<file path="config.mk">
export PLATFORM = asap7
export DESIGN_NAME = uart_rx
export DESIGN_NICKNAME = d
export VERILOG_FILES = /design/src/rtl/uart_rx.sv
export SDC_FILE = /design/constraint.sdc
export NUM_CORES = 1
export LEC_CHECK = 0
export ABC_CLOCK_PERIOD_IN_PS = 240
export BUFFER_PORTS_ARGS = -buffer_cell BUFx2_ASAP7_75t_R
export CAP_MARGIN = 30
export CELL_PAD_IN_SITES_DETAIL_PLACEMENT = 2
export CELL_PAD_IN_SITES_GLOBAL_PLACEMENT = 2
export CORE_ASPECT_RATIO = 1.5
export CORE_UTILIZATION = 38
export CORNER = BC
export DETAILED_ROUTE_END_ITERATION = 7
export PLACE_DENSITY_LB_ADDON = 0.1
export SETUP_SLACK_MARGIN = 10.0
export SLEW_MARGIN = 30
export SYNTH_ARGS = -nofsm -noshare
export SYNTH_HDL_FRONTEND = slang
export SYNTH_SLANG_ARGS = --single-unit
</file>
<file path="constraint.sdc">
# times in ps, capacitances in fF
create_clock -name i_clock -period 240 [get_ports i_clock]
set_input_delay 24 -clock i_clock [delete_from_list [all_inputs] [get_ports i_clock]]
set_output_delay 24 -clock i_clock [all_outputs]
set_load 2 [all_outputs]
</file>
<file path="src/rtl/uart_rx.sv">
// 8N1 serial receiver with 2-FF line synchroniser and mid-bit sampling.
// Define UART_RX_PARITY_EN for a parity bit after D7 (PARITY_ODD picks the sense).
module uart_rx #(
    parameter int CLK_HZ = 12000000,
    parameter int BAUD   = 115200
`ifdef UART_RX_PARITY_EN
    ,
    parameter bit PARITY_ODD = 1'b0
`endif
) (
    input  logic       i_clock,
    input  logic       i_reset,
    input  logic       i_rx,
    output logic [7:0] o_data,
    output logic       o_valid,
    output logic       o_frame_err,
`ifdef UART_RX_PARITY_EN
    output logic       o_parity_err,
`endif
    output logic       o_busy
);

    localparam int CPB = CLK_HZ / BAUD;
    localparam int CW  = $clog2(CPB);
    localparam logic [CW-1:0] LAST    = CW'(CPB - 1);
    localparam logic [CW-1:0] HALF_M1 = CW'(CPB / 2 - 1);

`ifdef UART_RX_PARITY_EN
    typedef enum logic [2:0] {
        S_IDLE, S_START, S_DATA, S_PARITY, S_STOP, S_BREAK
    } state_t;
`else
    typedef enum logic [2:0] {
        S_IDLE, S_START, S_DATA, S_STOP, S_BREAK
    } state_t;
`endif

    state_t        state_q;
    logic [CW-1:0] cnt_q;
    logic [2:0]    bit_q;
    logic [7:0]    shift_q;
    logic [7:0]    data_q;
    logic          valid_q;
    logic          ferr_q;
    logic          rx_meta_q;
    logic          rx_s_q;
`ifdef UART_RX_PARITY_EN
    logic          par_q;
    logic          perr_q;
    logic          par_bad;

    assign par_bad = (^shift_q ^ par_q) != PARITY_ODD;
`endif

    always_ff @(posedge i_clock) begin
        if (i_reset) begin
            state_q   <= S_IDLE;
            cnt_q     <= '0;
            bit_q     <= '0;
            shift_q   <= '0;
            data_q    <= '0;
            valid_q   <= 1'b0;
            ferr_q    <= 1'b0;
            rx_meta_q <= 1'b1;
            rx_s_q    <= 1'b1;
`ifdef UART_RX_PARITY_EN
            par_q     <= 1'b0;
            perr_q    <= 1'b0;
`endif
        end else begin
            rx_meta_q <= i_rx;
            rx_s_q    <= rx_meta_q;
            valid_q   <= 1'b0;
            ferr_q    <= 1'b0;
`ifdef UART_RX_PARITY_EN
            perr_q    <= 1'b0;
`endif
            // Saturating baud counter; every sample point reloads it.
            if (cnt_q != LAST) begin
                cnt_q <= cnt_q + 1'b1;
            end
            case (state_q)
                S_IDLE: begin
                    cnt_q <= '0;
                    bit_q <= '0;
                    if (!rx_s_q) begin
                        state_q <= S_START;
                    end
                end
                S_START: begin
                    if (cnt_q == HALF_M1) begin
                        cnt_q   <= '0;
                        state_q <= rx_s_q ? S_IDLE : S_DATA;
                    end
                end
                S_DATA: begin
                    if (cnt_q == LAST) begin
                        cnt_q   <= '0;
                        shift_q <= {rx_s_q, shift_q[7:1]};
                        bit_q   <= bit_q + 3'd1;
                        if (bit_q == 3'd7) begin
`ifdef UART_RX_PARITY_EN
                            state_q <= S_PARITY;
`else
                            state_q <= S_STOP;
`endif
                        end
                    end
                end
`ifdef UART_RX_PARITY_EN
                S_PARITY: begin
                    if (cnt_q == LAST) begin
                        cnt_q   <= '0;
                        par_q   <= rx_s_q;
                        state_q <= S_STOP;
                    end
                end
`endif
                S_STOP: begin
                    if (cnt_q == LAST) begin
                        cnt_q <= '0;
                        if (rx_s_q) begin
                            state_q <= S_IDLE;
`ifdef UART_RX_PARITY_EN
                            if (par_bad) begin
                                perr_q <= 1'b1;
                            end else begin
                                data_q  <= shift_q;
                                valid_q <= 1'b1;
                            end
`else
                            data_q  <= shift_q;
                            valid_q <= 1'b1;
`endif
                        end else begin
                            ferr_q  <= 1'b1;
                            state_q <= S_BREAK;
                        end
                    end
                end
                S_BREAK: begin
                    cnt_q <= '0;
                    if (rx_s_q) begin
                        state_q <= S_IDLE;
                    end
                end
                default: state_q <= S_IDLE;
            endcase
        end
    end

    assign o_data      = data_q;
    assign o_valid     = valid_q;
    assign o_frame_err = ferr_q;
    assign o_busy      = (state_q != S_IDLE);
`ifdef UART_RX_PARITY_EN
    assign o_parity_err = perr_q;
`endif

endmodule

</file>
---- Yosys cells after proc, flatten, opt, wreduce, memory -nomap -nowiden ----
Cells that the tools add are included.
operators by class
  bitwise logic cells ..................... 2
  muxes and demuxes ....................... 17
  add/subtract/negate cells ............... 2
  reductions and logical operators ........ 10
  equality and inequality tests ........... 14
operators with widths
  cell                                                                   number
  3-bit two-way mux                                                      8
  7-bit two-way mux                                                      3
  7-bit case mux with 3 select lines                                     1
  3-bit case mux with 5 select lines                                     1
  2-bit inequality test, second input constant                           6
  7-bit by 1-bit adder with 7-bit output, second input constant          1
  7-bit by 6-bit equality test with 1-bit output, second input constant  1
  7-bit equality test, second input constant                             1
  7-bit inequality test, second input constant                           1
  3-bit by 2-bit equality test with 1-bit output, second input constant  2
  3-bit equality test, second input constant                             2
  3-bit case mux with 2 select lines                                     1
  6-bit AND reduction                                                    1
  2-bit AND reduction                                                    2
  2-bit OR reduction                                                     2
  3-bit by 1-bit adder with 3-bit output, second input constant          1
  3-bit by 1-bit equality test with 1-bit output, second input constant  1
  3-bit zero test                                                        1
  3-bit AND reduction                                                    1
  3-bit nonzero test                                                     1
  3-bit OR reduction                                                     1
  1-bit two-way mux                                                      2
  2-bit two-way mux                                                      1
  1-bit inverter                                                         2
  2-bit nonzero test                                                     1
word-level totals
  output and inout port bits .............. 11
  register bits ........................... 33
  logic and storage cells ................. 54
  bits of input ports ..................... 3

---- Depth between registers and ports, before layout ----
Gate-level depths: netlist of the first run.
  depth in word-level cells ............... 4
  mapped depth ............................ 6
  mapped depth without buffers ............ 5

---- Least setup slack after synthesis of the first run ----
OpenSTA, ideal clock, no wires.
  kind .................................... register to register
  start point ............................. register cnt_q[0]
  end point ............................... register data_q[7] (netlist: o_data[7])
  required time ........................... 224.8 ps
  cell stages (with the launch flop) ...... 7
  slack ................................... 31.6 ps
  data arrival time ....................... 193.2 ps
  period minus slack after synthesis ...... 208.4 ps
  path buffers ............................ 1
  path through ............................ DFFHQNx1 -> OR3x1 -> OR5x1 -> BUFx3 -> OR4x1 -> NAND2x1 -> OA211x2
between the ends
  word-level cells in the longest chain between the ends .. 2
RTL lines
  what                           RTL line  source
  start: declaration             39        logic [CW-1:0] cnt_q;
  start signal: assignment       80        cnt_q <= cnt_q + 1'b1;
  7-bit equality test            120       if (cnt_q == LAST) begin
  3-bit AND reduction (no line)  -
  end signal: assignment         132       data_q <= shift_q;
  end: declaration               42        logic [7:0] data_q;
No other way between the ends.
A chain may end at the register's enable or synchronous reset.

---- Worst setup path in the final report of the first run ----
  start point ............................. register cnt_q[1]
  end point ............................... register bit_q[2]
between the ends
  word-level cells in the longest chain between the ends .. 3
RTL lines
  what                             RTL line  source
  7-bit equality test              97        if (cnt_q == LAST) begin
  2-bit inequality test (no line)  -
  2-bit AND reduction (no line)    -
  end signal: assignment           100       bit_q <= bit_q + 3'd1;
  end: declaration                 40        logic [2:0] bit_q;
No other way between the ends.

==> results of run 1 <==
## path summary, 6_finish.rpt
kind / end / startpoint
hold / removal: bit_q[2] / i_reset
setup / recovery: bit_q[2] / cnt_q[1]
hold reg to reg: rx_s_q / rx_meta_q
setup reg to reg: bit_q[2] / cnt_q[1]
## layout make-up
class / instances / area share [%]
Inverter: 31 / 5.33
Clock inverter: 1 / 0.287
Timing Repair Buffer: 18 / 5.39
Clock buffer: 7 / 2.18
Sequential cell: 33 / 37.8
Multi-Input combinational cell: 103 / 41.2
Tap cell: 68 / 7.79
## kinds of logic after synthesis
family,count (synthesis),synth area share [%]
flops,33,43.6
compound gates,45,22.9
xor+xnor,2,1.45
simple gates,56,23.1
buf+inv,39,8.92
## power groups by stage
stage | combinational [mW] | clock [mW] | sequential, mW
2_1_floorplan | 0.0847 | 0 | 0.230
3_3_place_gp | 0.0909 | 0 | 0.236
3_5_place_dp | 0.0920 | 0 | 0.236
4_1_cts | 0.0931 | 0.120 | 0.228
5_1_grt | 0.0970 | 0.126 | 0.229
6_report | 0.0923 | 0.118 | 0.228
## registers in the layout, indices dropped and copies added, names as in the netlist
signal and count:
o_valid 1, o_data 8, state_q 3, rx_meta_q 1, shift_q 8, cnt_q 7
bit_q 3, o_frame_err 1, rx_s_q 1
## per-layer routing
metal / global-route usage, % / up-vias
M1: - / 627
M2: 10.4 / 859
M3: 15.2 / 40
M4: 1.61 / 13
M5: 2.06 / 0
M6: 0 / 0
M7: 0 / -
## worst register-to-register path, delay by kind of cell, from the launching register on
kind,cells,stage delay [ps]
AOI/OAI and AO/OA,2,45
and+or+nand+nor,3,111
DFF,1,52
## synthesized netlist by cell type, drive strengths merged
library cell,number
OR4,3
AO221,2
AO21,13
AOI21,4
INV,31
AND4,2
AO32,1
NAND2,19
NOR3,1
OR3,10
XOR2,1
OR5,1
XNOR2,1
AOI221,1
AND3,7
DFFHQN,33
BUF,8
AND5,1
OAI21,1
OA211,20
OA21,2
AOI211,1
OR2,4
AND2,8
## timing repair
item                                   CTS  global route
hold buffers                             1             0
endpoints found under the hold margin    1             0
setup buffers                            0             0
==> results_dict.tcl, run 1 <==
set metrics [dict create \
    outcome "finished, final reports clean" \
    nFillCells 383 \
    startpoint_type "flip-flop" \
    min_path_cells 2 \
    power.density_nw_per_um2 17200 \
    fp.dieArea_um2 93.2 \
    via_count 1539 \
    dr.first_iter.drc_count 32 \
    finalCoreUtilization_pct 45.0 \
    dpl.hpwl_um 328 \
    synthesis.area_per_instance_um2 0.126 \
    area.sequential_um2 9.62 \
    route.m4.wl_um 12 \
    netlist.top_cell.by_area "DFFHQNx1_ASAP7_75t_R" \
    finalHoldViolCount 0 \
    final_design_area_no_fill_um2 25.4 \
    setup_total_negative_slack_ps 0 \
    setup_slack_ps 21.0 \
    chipWidth_um 8.22 \
    top_signal_layer_used "M5" \
    crit_arrival_ps 245 \
    m3WireLength_um 249 \
    final_net_count 195 \
    max_slew_margin_pct 72.3 \
    initial_core_utilization_pct 39.1 \
    yosysSeqAreaShare_pct 43.6 \
    worstSkewPairLatency_ps 37 \
    gp_congestion 0.513 \
    holdCritPathClass "input port to flip-flop" \
    crit_path_max_fanout 8 \
    cts_root_buf "BUFx2_ASAP7_75t_R" \
    post_synth_inst_count 175 \
    grt_max_degree 22 \
    synth_cell_types 26 \
    p_int_mw 0.304 \
    synth_fp_nets 178 \
    path_common_cell "OR3x1_ASAP7_75t_R" \
    critPathSlowestCell "OR5x1_ASAP7_75t_R" \
    placed_cell_area_um2 24.7 \
    drv.max_cap_violation_count 0 \
    critPathRequiredTime_ps 266 \
    cts_buffers 5 \
    die_height_um 11.3 \
    drtAntennaViolNets 0 \
    maxSlewViolCount 0 \
    detail_route.wl_per_cell_um 1.62 \
    cts.sink_count 33 \
    register_clock_pin_slew_on_the_reported_worst_setup_and_hold_paths_ps 24 \
    post-route-min-period_ps 219 \
    via_cell_ratio 5.90 \
    detail_route.drc_violations 0 \
    report.final.setup_viol 0 \
    setup.worst_path.end_class "flip-flop" \
    layout-drive-gt1-share_pct 32.6 \
    placedCellCount 252 \
    power.share.switching_pct 30.7 \
    m2_length_um 151 \
    design_power_total_mw 0.438 \
    static_leakage_nw 16.4 \
    multi_input_area_um2 10.5 \
    most_area_consuming_cells_after_synthesis "DFFHQNx1_ASAP7_75t_R, OA211x2_ASAP7_75t_R, NAND2x1_ASAP7_75t_R" \
    area_share_of_the_largest_cell_type_after_synthesis_pct 43.6 \
    synth_area_um2 22.1 \
    ys_seq_elements 33 \
    port_buffers 13 \
    io_pins 14 \
    final.period_utilization_pct 91.2 \
    final.setup_skew_ps 2.80 \
    cts_tree "built" \
    h-tree-depth 2 \
    clkPwrFrac_pct 26.9 \
    timing_worst_setup_path_type "flip-flop to flip-flop" \
    n_antenna_cell 0 \
    final_cell_mix "DFFHQNx1_ASAP7_75t_R, INVx1_ASAP7_75t_R, OA211x2_ASAP7_75t_R, BUFx2_ASAP7_75t_R, NAND2x1_ASAP7_75t_R" \
    vdd.ir_drop.worst_mv 2.76 \
    critical_path.cell_chain "OR3x1, OR5x1, AO21x2, OR3x1, AOI211x1" \
    comb_power_share_pct 21.1 \
    grt_pass1_vias 1548 \
    drt-pass1-iter-count 3 \
    place_ws_ps 19.9 \
    cpPeakStageDelay_ps 54 \
    cp.buffers_inverters 0 \
    seq_power_share_pct 52.0 \
    synthesis.yosys.warnings 1 \
    rsz0062_at_grt "no" \
    reg2regPathDepth 5 \
    cts.path.max_buffers 2 \
    timing.fmax_mhz 4570 \
    drt-total-wl_um 424 \
    grt_remaining_overflow 0 \
    core_region_area_um2 56.5 \
    max_slew.worst_pin.slew_ps 88.7 \
    grt_use_total_pct 6.11 \
    fin_hold_ws_ps 3.14 \
    switching_power_mw 0.134 \
    finalNonFillerCells 261 \
    area_delta_synth_final_pct 15.3 \
    post_cts.resized_instances 0 \
    cp_top_family "simple AND/OR/NAND/NOR gates" \
    r2r_slack_ps 21 \
    grt_pass1_wl_um 708 \
    critical_path_cell_count 5 \
    row_count 34 \
    layout_commonest_cell "DFFHQNx1_ASAP7_75t_R" \
]
No activity file was read; power rests on OpenSTA's default activity.
==> inputs of run 2 (changes only) <==
--- a/config.mk
+++ b/config.mk
@@ -13,7 +13,9 @@
 export CORE_ASPECT_RATIO = 1.5
 export CORE_UTILIZATION = 38
 export CORNER = BC
+export CTS_CLUSTER_DIAMETER = 50
 export DETAILED_ROUTE_END_ITERATION = 7
+export MAX_ROUTING_LAYER = M5
 export PLACE_DENSITY_LB_ADDON = 0.1
 export SETUP_SLACK_MARGIN = 10.0
 export SLEW_MARGIN = 30
==> run 2 against run 1 <==
  * Maximum frequency shrank 1.3%
  * Sequential share of layout area decreased by 0.41 points
  * Largest cell class unchanged
  * Clock power is 37% higher
  * Critical path type unchanged
==> results_dict.tcl, run 2 (same netlist as run 1, synthesis figures left out) <==
set metrics [dict create \
    outcome "finished, final reports clean" \
    io_pins 14 \
    via_cell_ratio 5.88 \
    grt_use_total_pct 8.32 \
    timing.fmax_mhz 4510 \
    drv.max_cap_violation_count 0 \
    holdCritPathClass "input port to flip-flop" \
    core_region_area_um2 56.5 \
    drtAntennaViolNets 0 \
    layout-drive-gt1-share_pct 32.6 \
    post_cts.resized_instances 0 \
    cts.path.max_buffers 2 \
    critPathRequiredTime_ps 265 \
    fin_hold_ws_ps 3.08 \
    cts.sink_count 33 \
    max_slew_margin_pct 72.0 \
    gp_congestion 0.529 \
    post-route-min-period_ps 222 \
    crit_path_max_fanout 8 \
    design_power_total_mw 0.482 \
    finalHoldViolCount 0 \
    finalCoreUtilization_pct 45.5 \
    multi_input_area_um2 10.5 \
    grt_pass1_vias 1596 \
    cts_root_buf "BUFx2_ASAP7_75t_R" \
    nFillCells 376 \
    n_antenna_cell 0 \
    max_slew.worst_pin.slew_ps 89.5 \
    vdd.ir_drop.worst_mv 2.92 \
    detail_route.drc_violations 0 \
    fp.dieArea_um2 93.2 \
    dr.first_iter.drc_count 26 \
    final.setup_skew_ps 3.07 \
    port_buffers 13 \
    finalNonFillerCells 261 \
    final_cell_mix "DFFHQNx1_ASAP7_75t_R, INVx1_ASAP7_75t_R, OA211x2_ASAP7_75t_R, BUFx2_ASAP7_75t_R, NAND2x1_ASAP7_75t_R" \
    report.final.setup_viol 0 \
    area.sequential_um2 9.62 \
    h-tree-depth 2 \
    power.density_nw_per_um2 18800 \
    setup.worst_path.end_class "flip-flop" \
    timing_worst_setup_path_type "flip-flop to flip-flop" \
    register_clock_pin_slew_on_the_reported_worst_setup_and_hold_paths_ps 24 \
    drt-total-wl_um 440 \
    setup_total_negative_slack_ps 0 \
    static_leakage_nw 16.7 \
    detail_route.wl_per_cell_um 1.69 \
    maxSlewViolCount 0 \
    worstSkewPairLatency_ps 38 \
    crit_arrival_ps 247 \
    grt_max_degree 22 \
    placedCellCount 252 \
    rsz0062_at_grt "no" \
    area_delta_synth_final_pct 16.5 \
    cts_tree "built" \
    final.period_utilization_pct 92.4 \
    layout_commonest_cell "DFFHQNx1_ASAP7_75t_R" \
    cts_buffers 5 \
    grt_remaining_overflow 0 \
    dpl.hpwl_um 328 \
    row_count 34 \
    die_height_um 11.3 \
    startpoint_type "flip-flop" \
    initial_core_utilization_pct 39.1 \
    grt_pass1_wl_um 735 \
    via_count 1534 \
    final_net_count 195 \
    chipWidth_um 8.22 \
    drt-pass1-iter-count 2 \
]
## run 2: cell count changes in the layout (fill, tap and decap cells not counted), sizes merged
cell	change
BUF	+1
INV	-1
## run 2: layout make-up
cell class                      instances  share of cell area [%]
Multi-Input combinational cell        103                    40.8
Sequential cell                        33                    37.4
Tap cell                               68                    7.71
Timing Repair Buffer                   18                    5.33
Inverter                               31                    5.27
Clock buffer                            8                    3.51
## run 2: stage by stage
step	instance area, um2	setup slack (ps)
4_1_cts	25.7	21.8
3_3_place_gp	24.7	24.6
6_report	25.7	18.3
5_1_grt	25.7	13.5
3_5_place_dp	24.7	20.9
2_1_floorplan	22.1	31.6
## run 2: critical path, stage by stage (launching register included)
cell and delay [ps]:
DFFHQNx1_ASAP7_75t_R 54, OR3x1_ASAP7_75t_R 33, OR5x1_ASAP7_75t_R 53, AO21x2_ASAP7_75t_R 33, OR3x1_ASAP7_75t_R 23, AOI211x1_ASAP7_75t_R 10
## run 2: timing repair
| action | 4_1_cts | 5_1_grt |
|---|---|---|
| setup buffers | 0 | 0 |
| endpoints found under the hold margin | 1 | 0 |
| hold buffers | 1 | 0 |
## run 2: routing by layer
layer  share of wire, %  up-vias  routed length [um]  GRT usage [%]
M1                    -      627                   -              -
M2                   36      850                 159           11.1
M3                   57       42                 252           15.5
M4                  3.0       15                  13           1.43
M5                  3.4        0                  15           2.57
M6                    0        0                   0              -
M7                    0        -                   0              -
## run 2: path summary, 6_finish.rpt
kind              slack [ps]  cells after the start      start        to
hold reg to reg           32                      1  rx_meta_q    rx_s_q
hold / removal             3                      2    i_reset  cnt_q[0]
setup / recovery          18                      5   cnt_q[1]  bit_q[2]
setup reg to reg          18                      5   cnt_q[1]  bit_q[2]
## run 2: where the power goes
part / switching (mW) / leakage (nW) / internal [mW]
clock: 0.0724 / 0.718 / 0.0894
combinational: 0.0510 / 10.6 / 0.0416
sequential: 0.0114 / 5.38 / 0.216
==> inputs of run 3 (changes only) <==
==> constraint.sdc (replaced) <==
# times in ps, capacitances in fF
create_clock -name i_clock -period 240 [get_ports i_clock]
set_input_delay 48 -clock i_clock [delete_from_list [all_inputs] [get_ports i_clock]]
set_output_delay 48 -clock i_clock [all_outputs]
set_load 2 [all_outputs]
==> run 3 against run 2 <==
  * Worst hold slack better by 19 ps
  * Maximum frequency hardly changed
  * Critical path depth stayed put
  * Setup slack hardly changed
  * Sequential share of layout area is 0.11 points higher
  * Sequential cell count stayed put
  * Non-clock buffer count is 1 lower
  * Global-route usage hardly changed
  * Sequential power hardly changed
  * Die area stayed put
  * Final cell count is 0.38% lower
  * Largest cell class unchanged
==> results_dict.tcl, run 3 (same netlist as run 1, synthesis figures left out) <==
set metrics [dict create \
    outcome "finished, final reports clean" \
    route.m4.wl_um 12 \
    final.setup_skew_ps 3.02 \
    min_path_cells 2 \
    n_antenna_cell 0 \
    cts_buffers 5 \
    drv.max_cap_violation_count 0 \
    maxSlewViolCount 0 \
    critical_path_cell_count 5 \
    finalNonFillerCells 260 \
    layout-drive-gt1-share_pct 32.3 \
    row_count 34 \
    path_common_cell "OR3x1_ASAP7_75t_R" \
    grt_pass1_vias 1588 \
    m3WireLength_um 252 \
    cts_tree "built" \
    fin_hold_ws_ps 21.8 \
    chipWidth_um 8.22 \
    port_buffers 13 \
    grt_max_degree 22 \
    top_signal_layer_used "M5" \
    startpoint_type "flip-flop" \
    critPathSlowestCell "DFFHQNx1_ASAP7_75t_R" \
    critical_path.cell_chain "OR3x1, OR5x1, AO21x2, OR3x1, AOI211x1" \
    final.period_utilization_pct 92.4 \
    core_region_area_um2 56.5 \
    rsz0062_at_grt "no" \
    dpl.hpwl_um 328 \
    fp.dieArea_um2 93.2 \
    timing_worst_setup_path_type "flip-flop to flip-flop" \
    critPathRequiredTime_ps 265 \
    cpPeakStageDelay_ps 54 \
    cts_root_buf "BUFx2_ASAP7_75t_R" \
    layout_commonest_cell "DFFHQNx1_ASAP7_75t_R" \
    io_pins 14 \
    reg2regPathDepth 5 \
    cts.path.max_buffers 2 \
    detail_route.drc_violations 0 \
    static_leakage_nw 16.6 \
    nFillCells 375 \
    grt_pass1_wl_um 734 \
    drt-total-wl_um 440 \
    worstSkewPairLatency_ps 38 \
    setup.worst_path.end_class "flip-flop" \
    post_cts.resized_instances 0 \
    cp_top_family "simple AND/OR/NAND/NOR gates" \
    drt-pass1-iter-count 2 \
    final_net_count 194 \
    via_count 1533 \
    crit_path_max_fanout 8 \
    setup_total_negative_slack_ps 0 \
    grt_remaining_overflow 0 \
    power.density_nw_per_um2 18800 \
    max_slew.worst_pin.slew_ps 89.4 \
    cts.sink_count 33 \
    final_cell_mix "DFFHQNx1_ASAP7_75t_R, INVx1_ASAP7_75t_R, OA211x2_ASAP7_75t_R" \
    h-tree-depth 2 \
    dr.first_iter.drc_count 25 \
    max_slew_margin_pct 72.1 \
    die_height_um 11.3 \
    holdCritPathClass "input port to flip-flop" \
    finalHoldViolCount 0 \
    area_delta_synth_final_pct 16.2 \
    report.final.setup_viol 0 \
    grt_use_total_pct 8.30 \
    vdd.ir_drop.worst_mv 2.92 \
    r2r_slack_ps 18 \
    detail_route.wl_per_cell_um 1.69 \
    m2_length_um 160 \
    initial_core_utilization_pct 39.1 \
    cp.buffers_inverters 0 \
    via_cell_ratio 5.90 \
    register_clock_pin_slew_on_the_reported_worst_setup_and_hold_paths_ps 24 \
    timing.fmax_mhz 4510 \
    crit_arrival_ps 247 \
    post-cts-setup-buffers 0 \
    cts.hold.buffers_added 0 \
    gp_congestion 0.529 \
    placedCellCount 252 \
    drtAntennaViolNets 0 \
    post-route-min-period_ps 222 \
]
-- run 3: changes by cell type in the layout (fill, tap and decap cells not counted), sizes merged --
cell	previous run	this run
BUF	26	25
-- run 3: area by class of cell --
type	count	area [um2]	area share, %
inverters	31	1.36	5.29
well taps	68	1.98	7.73
clock buffers	8	0.904	3.52
repair buffers	17	1.30	5.06
flip-flops and latches	33	9.62	37.5
multi-input cells	103	10.5	40.9
-- run 3: path summary, 6_finish.rpt --
path,from,end
setup / recovery,cnt_q[1],bit_q[2]
hold / removal,i_rx,rx_meta_q
setup reg to reg,cnt_q[1],bit_q[2]
hold reg to reg,rx_meta_q,rx_s_q
-- run 3: metrics by stage --
stage	area, um2	worst slack, ps	power, mW	util [%]
2_1_floorplan	22.1	31.6	0.315	-
3_3_place_gp	24.7	24.6	0.327	43.8
3_5_place_dp	24.7	20.9	0.328	43.8
4_1_cts	25.6	21.8	0.484	45.4
5_1_grt	25.6	13.5	0.496	45.4
6_report	25.6	18.2	0.482	45.4
-- run 3: worst reg2reg max path: stages (launching register included) --
cell	delay, ps
DFFHQNx1_ASAP7_75t_R	54
OR3x1_ASAP7_75t_R	33
OR5x1_ASAP7_75t_R	54
AO21x2_ASAP7_75t_R	34
OR3x1_ASAP7_75t_R	24
AOI211x1_ASAP7_75t_R	11
-- run 3: power by group --
part	internal, mW	switching (mW)	leakage, nW
logic	0.0414	0.0510	10.5
registers	0.216	0.0114	5.38
clock network	0.0894	0.0727	0.718
total	0.347	0.135	16.6
-- run 3: per-layer routing --
metal  track usage [%]  up-vias
M7                   -        -
M6                   -        0
M5                2.48        0
M4                1.43       15
M3                15.5       37
M2                11.1      856
M1                   -      625
